--- config.mk ---
export PLATFORM = ihp-sg13g2
export DESIGN_NAME = song_sequencer
export DESIGN_NICKNAME = d
export VERILOG_FILES = /design/src/rtl/song_sequencer.sv
export SDC_FILE = /design/constraint.sdc
export NUM_CORES = 1
export LEC_CHECK = 0
export ABC_CLOCK_PERIOD_IN_PS = 1490
export BUFFER_PORTS_ARGS = -buffer_cell sg13g2_buf_2
export CAP_MARGIN = 20
export CORE_AREA = 25 25 88 91
export DETAILED_ROUTE_END_ITERATION = 8
export DIE_AREA = 0 0 113 116
export PLACE_DENSITY = 0.44
export SETUP_SLACK_MARGIN = 0.4
export SLEW_MARGIN = 10
export SYNTH_ARGS = -nofsm -noshare
export SYNTH_HDL_FRONTEND = slang
export SYNTH_SLANG_ARGS = --single-unit
--- constraint.sdc ---
create_clock -name clk -period 1.49 [get_ports clk]
set_input_delay 0.298 -clock clk [delete_from_list [all_inputs] [get_ports clk]]
set_output_delay 0.298 -clock clk [all_outputs]
set_load 0.02 [all_outputs]
--- src/rtl/song_sequencer.sv ---
// Playlist controller: sequences start / pause / skip / auto-advance with a silent gap between songs.
// Latency: outputs are Moore-decoded from registered state; play button to reader_reset 1 cycle, to play 2 cycles.
// Backpressure: none; button pulses are consumed on the edge they arrive, ignored where they have no meaning.
// Optional feature: define SONG_SEQ_REPEAT_EN to loop the playlist instead of stopping after the last song.
module song_sequencer #(
  parameter int NUM_SONGS  = 4,
  parameter int SONG_W     = 2,
  parameter int GAP_CYCLES = 16
) (
  input  logic              clk,
  input  logic              reset_n,
  input  logic              play_button,
  input  logic              next_button,
  input  logic              song_done,
  output logic              play,
  output logic [SONG_W-1:0] song,
  output logic              reader_reset,
  output logic              player_enable,
  output logic              playing
);

  localparam int CNT_W = $clog2(GAP_CYCLES + 1);
  localparam logic [SONG_W-1:0] LAST_SONG = SONG_W'(NUM_SONGS - 1);
  localparam logic [CNT_W-1:0]  GAP_LOAD  = CNT_W'(GAP_CYCLES - 1);

  typedef enum logic [2:0] {
    ST_STOPPED = 3'd0,
    ST_START   = 3'd1,
    ST_PLAYING = 3'd2,
    ST_PAUSED  = 3'd3,
    ST_GAP     = 3'd4
  } state_t;

  state_t            state_q, state_d;
  logic [SONG_W-1:0] song_q, song_d;
  logic [CNT_W-1:0]  gap_cnt_q, gap_cnt_d;
  logic              advance;

  // State, song index and gap counter registers
  always_ff @(posedge clk or negedge reset_n) begin
    if (!reset_n) begin
      state_q   <= ST_STOPPED;
      song_q    <= '0;
      gap_cnt_q <= '0;
    end else begin
      state_q   <= state_d;
      song_q    <= song_d;
      gap_cnt_q <= gap_cnt_d;
    end
  end

  // Next state: button/done decoding, then the shared advance action overrides the target
  always_comb begin
    state_d   = state_q;
    song_d    = song_q;
    gap_cnt_d = gap_cnt_q;
    advance   = 1'b0;

    case (state_q)
      ST_STOPPED: begin
        if (play_button) state_d = ST_START;
      end
      ST_START: begin
        state_d = ST_PLAYING;
      end
      ST_PLAYING: begin
        // next wins over done so a simultaneous pair advances once with no gap
        if (next_button) begin
          advance = 1'b1;
        end else if (song_done) begin
          state_d   = ST_GAP;
          gap_cnt_d = GAP_LOAD;
        end else if (play_button) begin
          state_d = ST_PAUSED;
        end
      end
      ST_PAUSED: begin
        if (next_button) begin
          advance = 1'b1;
        end else if (play_button) begin
          state_d = ST_PLAYING;
        end
      end
      ST_GAP: begin
        if (next_button || (gap_cnt_q == '0)) begin
          advance = 1'b1;
        end else begin
          gap_cnt_d = gap_cnt_q - CNT_W'(1);
        end
      end
      default: begin
        state_d = ST_STOPPED;
        song_d  = '0;
      end
    endcase

    if (advance) begin
      gap_cnt_d = '0;
      if (song_q >= LAST_SONG) begin
        song_d = '0;
`ifdef SONG_SEQ_REPEAT_EN
        state_d = ST_START;
`else
        state_d = ST_STOPPED;
`endif
      end else begin
        song_d  = song_q + SONG_W'(1);
        state_d = ST_START;
      end
    end
  end

  // Moore output decode from registered state
  always_comb begin
    play          = 1'b0;
    reader_reset  = 1'b0;
    player_enable = 1'b0;
    playing       = 1'b0;
    case (state_q)
      ST_START:   reader_reset = 1'b1;
      ST_PLAYING: begin
        play          = 1'b1;
        player_enable = 1'b1;
        playing       = 1'b1;
      end
      ST_PAUSED:  play = 1'b1;
      default:    ;
    endcase
  end

  assign song = song_q;

endmodule

Word level (Yosys, flattened, before mapping)
Cells that the tools add are included.

Register bits after elaboration: 10. Output and inout bits: 6. Logic and storage cells: 50. Input port bits: 5.

Add/subtract/negate cells: 2. $lt $le $gt $ge: 1. Mux-type cells: 23. Reductions and logical operators: 8. Eq/ne operators: 13.

Operators with widths (number): $mux 3 (7); $mux 5 (4); $ne 3x3->1 const B (6); $pmux 3 s5 (1); $pmux 5 s2 (1); $eq 3x2->1 const B (2); $mux 1 (6); $mux 2 (3); $reduce_and 6->1 (1); $logic_not 5->1 (1); $reduce_or 5->1 (1); $sub 5x1->5 const B (1); $ne 4x4->1 const B (1); $reduce_and 4->1 (1); $eq 3x1->1 const B (1); $eq 3x3->1 const B (1); $logic_not 3->1 (1); $reduce_bool 3->1 (1); $add 2x1->2 const B (1); $ge 2x2->1 const B (1); $ne 2x1->1 const B (1); $ne 2x2->1 const B (1); $pmux 1 s2 (1); $reduce_or 2->1 (1); $logic_or 1x1->1 (1).

Longest topological paths before layout
Gate-level depths: netlist (run 1).

Word-level depth: 6. Gate-level depth with buffers: 6. Depth with buffers taken out: 5.

Least setup slack after synthesis (run 1)
Ideal clock, no wire load.

Path kind: register to register. From: reg gap_cnt_q[0]. To: reg state_q[0]. Buffers on the path: 1. Arrival time: 0.943 ns. Slack: 0.425 ns. Required time: 1.368 ns. Setup time: 0.122 ns. Period minus slack after synthesis: 1.065 ns. Cell stages (with the launch flop): 7. Cell sequence: dfrbpq_1 -> nor3_2 -> nand4_1 -> a22oi_1 -> buf_4 -> mux2_1 -> mux2_1.

Longest elaborated chain between the ends: 6. Elaborated cells between the ends (all ways): 12. Classes of those cells: 6 x eq/ne; 3 x mux; 3 x reduce/logical.

RTL lines: start: declaration (RTL line 36) `logic [CNT_W-1:0] gap_cnt_q, gap_cnt_d;`; start signal: assignment (RTL line 48) `gap_cnt_q <= gap_cnt_d;`; $logic_not 5->1 (*) (RTL line 85) `if (next_button || (gap_cnt_q == '0)) begin`; $logic_or 1x1->1 (*) (RTL line 85); $mux 1 (*) (RTL line 85); $pmux 1 s2 (*) (RTL line 59) `case (state_q)`; $ne 4x4->1 (no source line) (tied with other cells); $reduce_and 6->1 (no source line); end signal: assignment (RTL line 46) `state_q <= state_d;`; end: declaration (RTL line 34) `state_t state_q, state_d;`.

Every way passes the cells marked *; elsewhere a longest branch is shown, timed or not. A chain may end at the register's enable or synchronous reset.

Worst setup path in the final report (run 1)
From: reg gap_cnt_q[2]. To: reg state_q[0].

Same word-level chain as after synthesis.

==> results.md, run 1 <==
- Hold Path Class: in -> reg
- Die height: 116 µm
- Register area share after synthesis: 0.455
- Pwr/cell area: 915 mW/mm²
- Synthesized area per cell: 15.8 µm²
- CP Cell Sequence: nor3_2 > nand4_1 > a22oi_1 > buf_2 > mux2_1 > mux2_1
- Initial antenna violation count: 0
- Synth Instances: 68
- Net Sw Power: 0.401 mW
- Clock transition at the registers of the reported paths: 0.06 ns
- Seq pwr share: 0.460
- Root buffer cell: buf_2
- Ys Warns: 1
- Metal4 routed WL: 47 µm
- Worst setup EP type: register
- Routability cong.: 0.464
- # rows: 17
- FMAX: 930 MHz
- Final clock skew: 0.00275 ns
- CP top delay family: multiplexers
- Final ANT Viol Nets: 0
- Outcome: finished, final reports clean
- WL/cell: 21.9 µm
- Post-CTS Hold Fix Bufs: 0
- Yosys cell types: 24
- Final setup violation count: 0
- Total wire length: 2170 µm
- Syn Nets: 73
- CTS H-tree depth: 1
- DRT iter0 DRCs: 34
- Boundary pin count: 11
- Number of I/O port buffers: 10
- Critical-path top delay cell: dfrbpq_2
- CTS Buf Count: 3
- Share of layout cells above drive strength 1: 0.323
- Worst-skew pair later-pin latency: 0.16 ns
- Internal power: 0.855 mW
- WP buf/inv: 1
- P&R area growth vs syn: 27.3%
- Clock power share: 0.078
- Unrepaired setup endpoints after global routing: yes
- Via density: 5.92
- CTS tree: done
- CP most frequent cell: mux2_1
- Num Clock Sinks: 10
- First-pass GRT wire length: 3240 µm
- Area leader, netlist: dfrbpq_1
- Startpoint types: register
- Crit path time final: 1.08 ns
- Setup Total Neg Slack: 0 ns
- Critical path class: reg -> reg
- Max-fanout violation count: 0
- Max-cap viol count: 0
- Peak supply drop: 5710 µV
- Mapped Area: 0.00108 mm²
- Routed Metal3 length: 862 µm
- Worst-Margin Slew: 0.150 ns
- DIE WIDTH: 113 µm
- Comb pwr share: 0.462
- Critical path peak fanout: 4
- Synth Register Bits: 10
- Detailed Place HPWL: 1510 µm
- Diode count: 0
- Sw frac: 0.319
- Via count: 586
- Rel. slew slack: 0.940
- Critical Path RT: 1.55 ns
- # Taps: 0
- Largest net degree at the start of global routing: 8
- Post-synth top area share: 0.455
- Detailed Routing Iterations Pass 1: 4
- Hold_ws: 0.287 ns
- Vias in the first global route: 519
- Final-report hold violation count: 0
- Initial Util: 0.269
- DRT Metal2 WL: 1260 µm
- Leakage: 169 nW
- GRT Util Overall: 0.0230
- Arr. time, crit path: 1.13 ns
- Clk buf depth: 2
- Core area: 0.00401 mm²
- Grt ovf: 0
- Nets@finish: 106
- DRC: 0
- Top cells by area, synth: dfrbpq_1 45%, a21oi_1 5.9%, mux2_1 5.1%
- Period utilisation layout: 0.721
- Die area: 0.0131 mm²
- Fin. max-slew vios: 0
- Worst path max stage delay: 0.20 ns
## synthesized netlist by cell type, drive strengths merged
cell type	number
nor3	5
and2	2
a221oi	1
and4	1
inv	4
o21ai	3
nand4	1
nor2	6
dfrbpq	10
a21oi	7
xor2	1
nand2b	5
mux2	4
nand2	5
a22oi	3
nand3b	1
buf	3
a21o	2
nor2b	4
## metrics by stage
stage               instance area [µm²]  std cells  setup WS (ns)  total power [mW]   util
global route                       1370         99          0.350              1.34  0.342
finish                             1370         99          0.415              1.26  0.342
CTS                                1250         89          0.403              1.16  0.313
detailed placement                 1170         80          0.323              1.02  0.291
global placement                   1170         80          0.366              1.03  0.291
floorplan                          1080         68          0.425             0.901      -
## cell families (layout without fill, tap and decap cells)
kind of cell	Yosys count	count (layout)	share of synthesized area
buf+inv	7	38	0.0539
flops	10	10	0.455
mux	4	4	0.0690
compound gates	16	16	0.151
xor+xnor	1	1	0.0135
simple gates	30	30	0.258
## cells in the final DEF (no fill, tap or decap)
cell,Yosys,routed
a21o_1,2,2
a21oi_1,7,7
a221oi_1,1,1
a22oi_1,3,3
and2_1,2,2
and4_1,1,1
buf_1,1,17
buf_2,0,16
buf_8,0,1
dfrbpq_1,10,4
dfrbpq_2,0,6
inv_1,4,4
mux2_1,3,3
mux2_2,1,1
nand2_1,4,4
nand2_2,1,1
nand2b_1,5,4
nand2b_2,0,1
nand3b_1,1,1
nand4_1,1,1
nor2_1,5,3
nor2_2,1,3
nor2b_1,4,4
nor3_1,4,2
nor3_2,1,3
o21ai_1,3,3
xor2_1,1,1
## flip-flops by register name (all words and copies together) (netlist names)
register   flops
gap_cnt_q      5
state_q        3
song           2
## final cells by class
| class | instances | area, µm² |
|---|---|---|
| Timing Repair Buffer | 31 | 265 |
| Sequential cell | 10 | 501 |
| Inverter | 4 | 21.8 |
| Clock buffer | 3 | 27.2 |
| Fill cell | 276 | 2640 |
| Multi-Input combinational cell | 51 | 557 |
## power groups by stage
stage	registers [mW]	logic, mW	clock network (mW)
floorplan	0.587	0.314	0
global placement	0.582	0.450	0
detailed placement	0.585	0.439	0
CTS	0.582	0.484	0.0987
global route	0.589	0.644	0.109
finish	0.578	0.580	0.0976
## worst register-to-register path, stage delays in order, from the launching register on
cell      delay (ns)
dfrbpq_2        0.20
nor3_2          0.10
nand4_1         0.15
a22oi_1         0.13
buf_2           0.12
mux2_1          0.16
mux2_1          0.11
## path summary, 6_finish.rpt
| check | startpoint | endpoint | slack, ns | cells after the start |
|---|---|---|---|---|
| max | gap_cnt_q[2] | state_q[0] | 0.41 | 6 |
| min | next_button | state_q[2] | 0.29 | 2 |
| max reg2reg | gap_cnt_q[2] | state_q[0] | 0.41 | 6 |
| min reg2reg | gap_cnt_q[4] | gap_cnt_q[4] | 0.30 | 1 |
| max in group asynchronous | reset_n | state_q[0] | 0.92 | 2 |
| min in group asynchronous | reset_n | gap_cnt_q[1] | 0.36 | 1 |
## per-layer routing
layer	share of wire	global-route usage	up-vias
Metal2	0.58	0.0605	268
Metal5	0	0	-
Metal1	-	-	306
Metal4	0.022	0	0
Metal3	0.40	0.0342	12
## timing repair
item | 4_1_cts | 5_1_grt
pin swaps | 3 | 3
endpoints found under the setup margin | 8 | 11
setup buffers | 6 | 10
resized for setup | 4 | 10
(Power assumes the default switching activity.)
==> inputs of run 2 (changes only) <==
--- a/config.mk
+++ b/config.mk
@@ -5,7 +5,8 @@
 export SDC_FILE = /design/constraint.sdc
 export NUM_CORES = 1
 export LEC_CHECK = 0
-export ABC_CLOCK_PERIOD_IN_PS = 1490
+export ABC_AREA = 1
+export ABC_CLOCK_PERIOD_IN_PS = 1000
 export BUFFER_PORTS_ARGS = -buffer_cell sg13g2_buf_2
 export CAP_MARGIN = 20
 export CORE_AREA = 25 25 88 91
==> constraint.sdc (replaced) <==
create_clock -name clk -period 1 [get_ports clk]
set_input_delay 0.2 -clock clk [delete_from_list [all_inputs] [get_ports clk]]
set_output_delay 0.2 -clock clk [all_outputs]
set_load 0.02 [all_outputs]
==> run 2 against run 1 <==
  * Clock skew shrank 0.0026 ns
  * Worst setup slack lost 0.33 ns
  * Hold slack lost 0.058 ns
  * Combinational power grew 72%
  * Total power grew 64%
  * Cell area grew 9.9%
  * Clock power grew 68%
  * Routed wire length grew 6.7%
  * Die area is the same
  * Sequential cell count is the same
  * Largest cell class unchanged
  * Largest power group unchanged
  * Highest routed layer unchanged
==> results.md, run 2 <==
- Outcome: finished, final reports clean (unchanged)
- # rows: 17 (unchanged)
- Net Sw Power: 0.707 mW (was 0.401 mW)
- Post-synth top area share: 0.458 (was 0.455)
- Largest Register: gap_cnt_q (unchanged)
- Rel. slew slack: 0.941 (was 0.940)
- Core area: 0.00401 mm² (unchanged)
- Dpl cell area: 0.00120 mm² (was 0.00117 mm²)
- Nets@finish: 126 (was 106)
- Peak supply drop: 10700 µV (was 5710 µV)
- Clock power share: 0.080 (was 0.078)
- CTS Buf Count: 3 (unchanged)
- Final Util: 0.376 (was 0.342)
- Crit path from: state_q[0] (was gap_cnt_q[2])
- Critical path class: reg -> reg (unchanged)
- Most frequent cells in the layout: 20 x buf_1, 15 x buf_2, 12 x nand2_1 (was 17 x buf_1, 16 x buf_2, 7 x a21oi_1)
- Root buffer cell: buf_2 (unchanged)
- Largest net degree at the start of global routing: 8 (unchanged)
- Filler Cell Count: 274 (was 276)
- Initial antenna violation count: 0 (unchanged)
- Synth Register Bits: 10 (unchanged)
- Setup Total Neg Slack: 0 ns (unchanged)
- Comb pwr share: 0.488 (was 0.462)
- Pwr/cell area: 1360 mW/mm² (was 915 mW/mm²)
- DIE WIDTH: 113 µm (unchanged)
- Internal power: 1.35 mW (was 0.855 mW)
- Detailed Place HPWL: 1610 µm (was 1510 µm)
- FMAX: 1090 MHz (was 930 MHz)
- Final-report hold violation count: 0 (unchanged)
- Die height: 116 µm (unchanged)
- Unrepaired setup endpoints after global routing: yes (unchanged)
- Number of I/O port buffers: 10 (unchanged)
- Hold Path Class: in -> async (was in -> reg)
- First-pass GRT wire length: 3490 µm (was 3240 µm)
- Worst-skew pair later-pin latency: 0.16 ns (about the same)
- Synthesized area per cell: 13.1 µm² (was 15.8 µm²)
- Startpoint types: register (unchanged)
- Diode count: 0 (unchanged)
- GRT Util Overall: 0.0242 (was 0.0230)
- Ys flop type: dfrbpq_1 (unchanged)
- DRC: 0 (unchanged)
- Via density: 5.00 (was 5.92)
- Max reg flops: 5 (unchanged)
- Area leader, netlist: dfrbpq_1 (unchanged)
- Yosys cell types: 15 (was 24)
- Final ANT Viol Nets: 0 (unchanged)
- Boundary pin count: 11 (unchanged)
- Worst setup EP type: register (unchanged)
- Clk buf depth: 2 (unchanged)
- Max-cap viol count: 0 (unchanged)
- Routed Metal3 length: 881 µm (was 862 µm)
- P&R area growth vs syn: 40.8% (was 27.3%)
- WL/cell: 19.3 µm (was 21.9 µm)
- Crit path time final: 0.915 ns (was 1.08 ns)
- Mapped Area: 0.00107 mm² (was 0.00108 mm²)
- Max-fanout violation count: 0 (unchanged)
- Syn Nets: 87 (was 73)
- Synth Instances: 82 (was 68)
- Register area share after synthesis: 0.458 (was 0.455)
- # Taps: 0 (unchanged)
- Sw frac: 0.344 (was 0.319)
- Capturing point of the worst reg2reg path: gap_cnt_q[3] (was state_q[0])
- Commonest non-fill, non-tap cell in the layout: buf_1 (unchanged)
- Seq pwr share: 0.433 (was 0.460)
- Die area: 0.0131 mm² (unchanged)
- Detailed Routing Iterations Pass 1: 4 (unchanged)
- Total wire length: 2320 µm (was 2170 µm)
- Critical Path RT: 1.06 ns (was 1.55 ns)
- Grt ovf: 0 (unchanged)
- Top cells by count, synth: 18 x nand2_1, 10 x dfrbpq_1, 10 x inv_1 (was 10 x dfrbpq_1, 7 x a21oi_1, 5 x nand2b_1, 5 x nor2_1)
- Vias in the first global route: 584 (was 519)
- Final instance area: 0.00151 mm² (was 0.00137 mm²)
- Fin. max-slew vios: 0 (unchanged)
- Final setup violation count: 0 (unchanged)
- Ys Warns: 1 (unchanged)
- Pre-CTS WS: 0.0759 ns (was 0.323 ns)
- Critical path peak fanout: 5 (was 4)
- Leakage: 163 nW (was 169 nW)
- R2r setup slk: 0.08 ns (was 0.41 ns)
- Most frequent cell after synthesis: nand2_1 (was dfrbpq_1)
- Share of layout cells above drive strength 1: 0.400 (was 0.323)
- Clock transition at the registers of the reported paths: 0.07 ns (was 0.06 ns)
- Period utilisation layout: 0.915 (was 0.721)
- Arr. time, crit path: 0.97 ns (was 1.13 ns)
- Routability cong.: 0.459 (was 0.464)
- DRT Metal2 WL: 1420 µm (was 1260 µm)
- Initial Util: 0.267 (was 0.269)
- Worst-Margin Slew: 0.147 ns (was 0.150 ns)
- Via count: 600 (was 586)
- DRT iter0 DRCs: 60 (was 34)
- Metal4 routed WL: 18 µm (was 47 µm)
- Worst setup margin: 0.0848 ns (was 0.415 ns)
- CTS H-tree depth: 1 (unchanged)
- Num Clock Sinks: 10 (unchanged)
- Top cells by area, synth: dfrbpq_1 46%, nand2_1 12%, a21oi_1 7.6% (was dfrbpq_1 45%, a21oi_1 5.9%, mux2_1 5.1%)
- Cells on worst reg2reg path: 7 (was 6)
- Final clock skew: 0.000137 ns (was 0.00275 ns)
- Worst r2r src: state_q[0] (was gap_cnt_q[2])
- CTS tree: done (unchanged)
[run 2: cell count changes after synthesis, sizes merged, moves of 4 or more]
cell	previous run	this run
nand2	5	21
nand3	0	7
nor2b	4	0
nor2	6	10
mux2	4	0
inv	4	12
[run 2: kinds of logic (layout without fill, tap and decap cells)]
group | Yosys count | count (layout) | synth area share
flip-flops | 10 | 10 | 0.458
AO/OA/AOI/OAI | 13 | 13 | 0.114
AND/OR/NAND/NOR | 46 | 46 | 0.351
buffers and inverters | 13 | 51 | 0.0780
[run 2: worst max-delay path: stages, from the launching register on]
cell and delay [ns]:
dfrbpq_2 0.24, inv_4 0.03, nand3_1 0.13, buf_2 0.13, nand2_2 0.05, buf_2 0.08, a21o_1 0.10, a21oi_1 0.05
[run 2: layout make-up]
type                            instances  area [µm²]  share of cell area
Multi-Input combinational cell         59         553               0.367
Sequential cell                        10         504               0.335
Timing Repair Buffer                   35         332               0.220
Clock buffer                            4        34.5              0.0229
Inverter                               12        83.5              0.0554
[run 2: worst max path at each step]
stage | slack (ns) | end | cells past startpoint
global placement | 0.06 | state_q[0] | 9
CTS | 0.09 | playing | 2
floorplan | 0.07 | state_q[0] | 9
finish | 0.08 | gap_cnt_q[3] | 7
global route | -0.004 | song[0] | 8
detailed placement | 0.08 | gap_cnt_q[1] | 7
[run 2: power groups by stage]
stage	Combinational [mW]	Clock (mW)	Sequential, mW
4_1_cts	0.825	0.172	0.875
6_report	1.00	0.164	0.889
3_3_place_gp	0.693	0	0.884
5_1_grt	1.12	0.190	0.901
3_5_place_dp	0.688	0	0.880
2_1_floorplan	0.477	0	0.882
[run 2: routing by layer]
metal,track usage,share of wire,up-vias
Metal4,0,0.0078,0
Metal2,0.0591,0.61,248
Metal1,-,-,346
Metal3,0.0395,0.38,6
Metal5,0,0,-
[run 2: stage by stage]
step,power (mW),hold WS (ns),std cells
after CTS,1.87,0.229,109
after detailed placement,1.57,0.269,95
after global placement,1.58,0.263,95
after global routing,2.21,0.222,120
final,2.05,0.229,120
after floorplan,1.36,0.249,82
[run 2: repair_timing]
item | 4_1_cts | 5_1_grt
setup endpoints to repair | 16 | 16
resized for setup | 13 | 12
hold buffers | 0 | 0
pin swaps | 15 | 8
gates cloned | 0 | 0
setup buffers | 10 | 11
==> inputs of run 3 (changes only) <==
--- a/config.mk
+++ b/config.mk
@@ -10,9 +10,10 @@
 export BUFFER_PORTS_ARGS = -buffer_cell sg13g2_buf_2
 export CAP_MARGIN = 20
 export CORE_AREA = 25 25 88 91
+export CTS_CLUSTER_SIZE = 4
 export DETAILED_ROUTE_END_ITERATION = 8
 export DIE_AREA = 0 0 113 116
-export PLACE_DENSITY = 0.44
+export PLACE_DENSITY_LB_ADDON = 0.08
 export SETUP_SLACK_MARGIN = 0.4
 export SLEW_MARGIN = 10
 export SYNTH_ARGS = -nofsm -noshare
==> run 3 against run 2 <==
  * Combinational power up 12%
  * Cell area is 4.3% higher
  * Register-to-register slack worse by 0.04 ns
  * Largest power group unchanged
  * Hold slack lost 0.017 ns
  * Clock power is essentially flat
  * Highest routed layer unchanged
  * Largest cell class unchanged
  * Critical path depth rose by 1
  * First-iteration DRC count fell by 43%
  * Sequential share of layout area decreased by 1.7 points
  * Maximum frequency decreased by 4.2%
==> results.md, run 3 (synthesized netlist as in run 2, its figures left out) <==
- Final clock skew: 0.00318 ns (was 0.000137 ns)
- Filler Cell Count: 277 (was 274)
- Leakage: 159 nW (was 163 nW)
- CTS Buf Count: 3 (unchanged)
- Hold Path Class: in -> async (unchanged)
- Initial Util: 0.267 (unchanged)
- DRT Metal2 WL: 1430 µm (was 1420 µm)
- Post-CTS Hold Fix Bufs: 0 (unchanged)
- Metal4 routed WL: 45 µm (was 18 µm)
- Vias in the first global route: 602 (was 584)
- Detailed Routing Iterations Pass 1: 4 (unchanged)
- Arr. time, crit path: 1.01 ns (was 0.97 ns)
- Largest Register: gap_cnt_q (unchanged)
- Die height: 116 µm (unchanged)
- Worst setup EP type: register (unchanged)
- Diode count: 0 (unchanged)
- Peak supply drop: 7450 µV (was 10700 µV)
- Worst-skew pair later-pin latency: 0.17 ns (was 0.16 ns)
- Clock power share: 0.076 (was 0.080)
- DRC: 0 (unchanged)
- Total wire length: 2500 µm (was 2320 µm)
- First-pass GRT wire length: 3660 µm (was 3490 µm)
- Die area: 0.0131 mm² (unchanged)
- Final ANT Viol Nets: 0 (unchanged)
- FMAX: 1050 MHz (was 1090 MHz)
- Critical-path top delay cell: dfrbpq_2 (unchanged)
- Internal power: 1.41 mW (was 1.35 mW)
- Max-fanout violation count: 0 (unchanged)
- Crit path time final: 0.956 ns (was 0.915 ns)
- Sw frac: 0.349 (was 0.344)
- Critical path peak fanout: 4 (was 5)
- Grt ovf: 0 (unchanged)
- Pre-CTS WS: 0.0382 ns (was 0.0759 ns)
- Cells on worst reg2reg path: 8 (was 7)
- P&R area growth vs syn: 46.9% (was 40.8%)
- Nets@finish: 127 (was 126)
- Worst-Margin Slew: 0.151 ns (was 0.147 ns)
- GRT Util Overall: 0.0254 (was 0.0242)
- DRT iter0 DRCs: 34 (was 60)
- Worst setup margin: 0.0442 ns (was 0.0848 ns)
- Clk buf depth: 2 (unchanged)
- Period utilisation layout: 0.956 (was 0.915)
- Rel. slew slack: 0.940 (was 0.941)
- Max reg flops: 5 (unchanged)
- Num Clock Sinks: 10 (unchanged)
- Seq pwr share: 0.405 (was 0.433)
- Unrepaired setup endpoints after global routing: yes (unchanged)
- Worst path max stage delay: 0.23 ns (was 0.24 ns)
- Largest net degree at the start of global routing: 9 (was 8)
- Via density: 5.29 (was 5.00)
- CTS H-tree depth: 1 (unchanged)
- Max-cap viol count: 0 (unchanged)
- Commonest non-fill, non-tap cell in the layout: buf_1 (unchanged)
- Number of I/O port buffers: 10 (unchanged)
- Outcome: finished, final reports clean (unchanged)
- Final Util: 0.392 (was 0.376)
- Root buffer cell: buf_2 (unchanged)
- Core area: 0.00401 mm² (unchanged)
- Boundary pin count: 11 (unchanged)
- Final-report hold violation count: 0 (unchanged)
- Pwr/cell area: 1380 mW/mm² (was 1360 mW/mm²)
- DIE WIDTH: 113 µm (unchanged)
- Critical Path RT: 1.06 ns (about the same)
- Initial antenna violation count: 0 (unchanged)
- CP Cell Sequence: buf_4 > inv_4 > buf_2 > nand3_1 > nand3_1 > a21oi_1 > nand2_2 > nand2_2 (was inv_4 > nand3_1 > buf_2 > nand2_2 > buf_2 > a21o_1 > a21oi_1)
- Critical path class: reg -> reg (unchanged)
- Most frequent cells in the layout: 17 x buf_1, 16 x buf_2, 12 x nand2_2 (was 20 x buf_1, 15 x buf_2, 12 x nand2_1)
- Via count: 640 (was 600)
- Fin. max-slew vios: 0 (unchanged)
- # Taps: 0 (unchanged)
- Clock transition at the registers of the reported paths: 0.07 ns (about the same)
- CTS tree: done (unchanged)
- Comb pwr share: 0.520 (was 0.488)
- Routed Metal3 length: 1020 µm (was 881 µm)
- Final setup violation count: 0 (unchanged)
- # rows: 17 (unchanged)
- Routability cong.: 0.500 (was 0.459)
- WL/cell: 20.6 µm (was 19.3 µm)
- Worst r2r src: state_q[2] (was state_q[0])
- Share of layout cells above drive strength 1: 0.446 (was 0.400)
- Crit path from: state_q[2] (was state_q[0])
- Startpoint types: register (unchanged)
- Net Sw Power: 0.754 mW (was 0.707 mW)
- Detailed Place HPWL: 1700 µm (was 1610 µm)
- Total Power: 2.16 mW (was 2.05 mW)
run 3: power by group through the flow:
stage          clock network, mW  logic (mW)  registers [mW]
3_5_place_dp                   0       0.701           0.883
6_report                   0.164        1.12           0.876
5_1_grt                    0.187        1.24           0.890
2_1_floorplan                  0       0.477           0.882
4_1_cts                    0.167       0.964           0.883
3_3_place_gp                   0       0.712           0.880
run 3: repair_timing:
action	in CTS	in global routing
endpoints found under the setup margin	16	16
gates resized for setup	16	14
pin swaps	12	9
setup buffers	13	8
hold endpoints to repair	0	0
run 3: worst paths after layout:
path,end,slack (ns)
worst max-delay path,state_q[0],0.04
worst min-delay path,state_q[0],0.21
worst max register to register,state_q[0],0.04
worst min register to register,gap_cnt_q[4],0.29
max in group asynchronous,state_q[2],0.58
min in group clk,gap_cnt_q[4],0.28
run 3: area by class of cell:
type | instances | area (µm²) | share of cell area
inverters | 12 | 87.1 | 0.0554
multi-input cells | 59 | 572 | 0.363
clock buffers | 4 | 34.5 | 0.0219
flip-flops and latches | 10 | 499 | 0.317
repair buffers | 36 | 381 | 0.242
run 3: stage by stage:
step / cells / hold slack, ns / instance area (µm²) / setup TNS (ns)
2_1_floorplan: 82 / 0.249 / 1090 / 0
3_3_place_gp: 96 / 0.264 / 1210 / 0
3_5_place_dp: 96 / 0.265 / 1210 / 0
4_1_cts: 113 / 0.209 / 1450 / 0
5_1_grt: 121 / 0.200 / 1570 / -0.0111
6_report: 121 / 0.212 / 1570 / 0
run 3: worst max-delay path, delay by kind of cell, from the launching register on:
kind	cells	cell delay (ns)
simple gates	4	0.29
buf+inv	3	0.22
flops	1	0.23
compound gates	1	0.12
run 3: per-layer routing:
layer   track usage  share of wire  vias up
Metal5            0              0        -
Metal4            0          0.018        0
Metal3       0.0403           0.41       12
Metal2       0.0633           0.57      280
Metal1            -              -      348
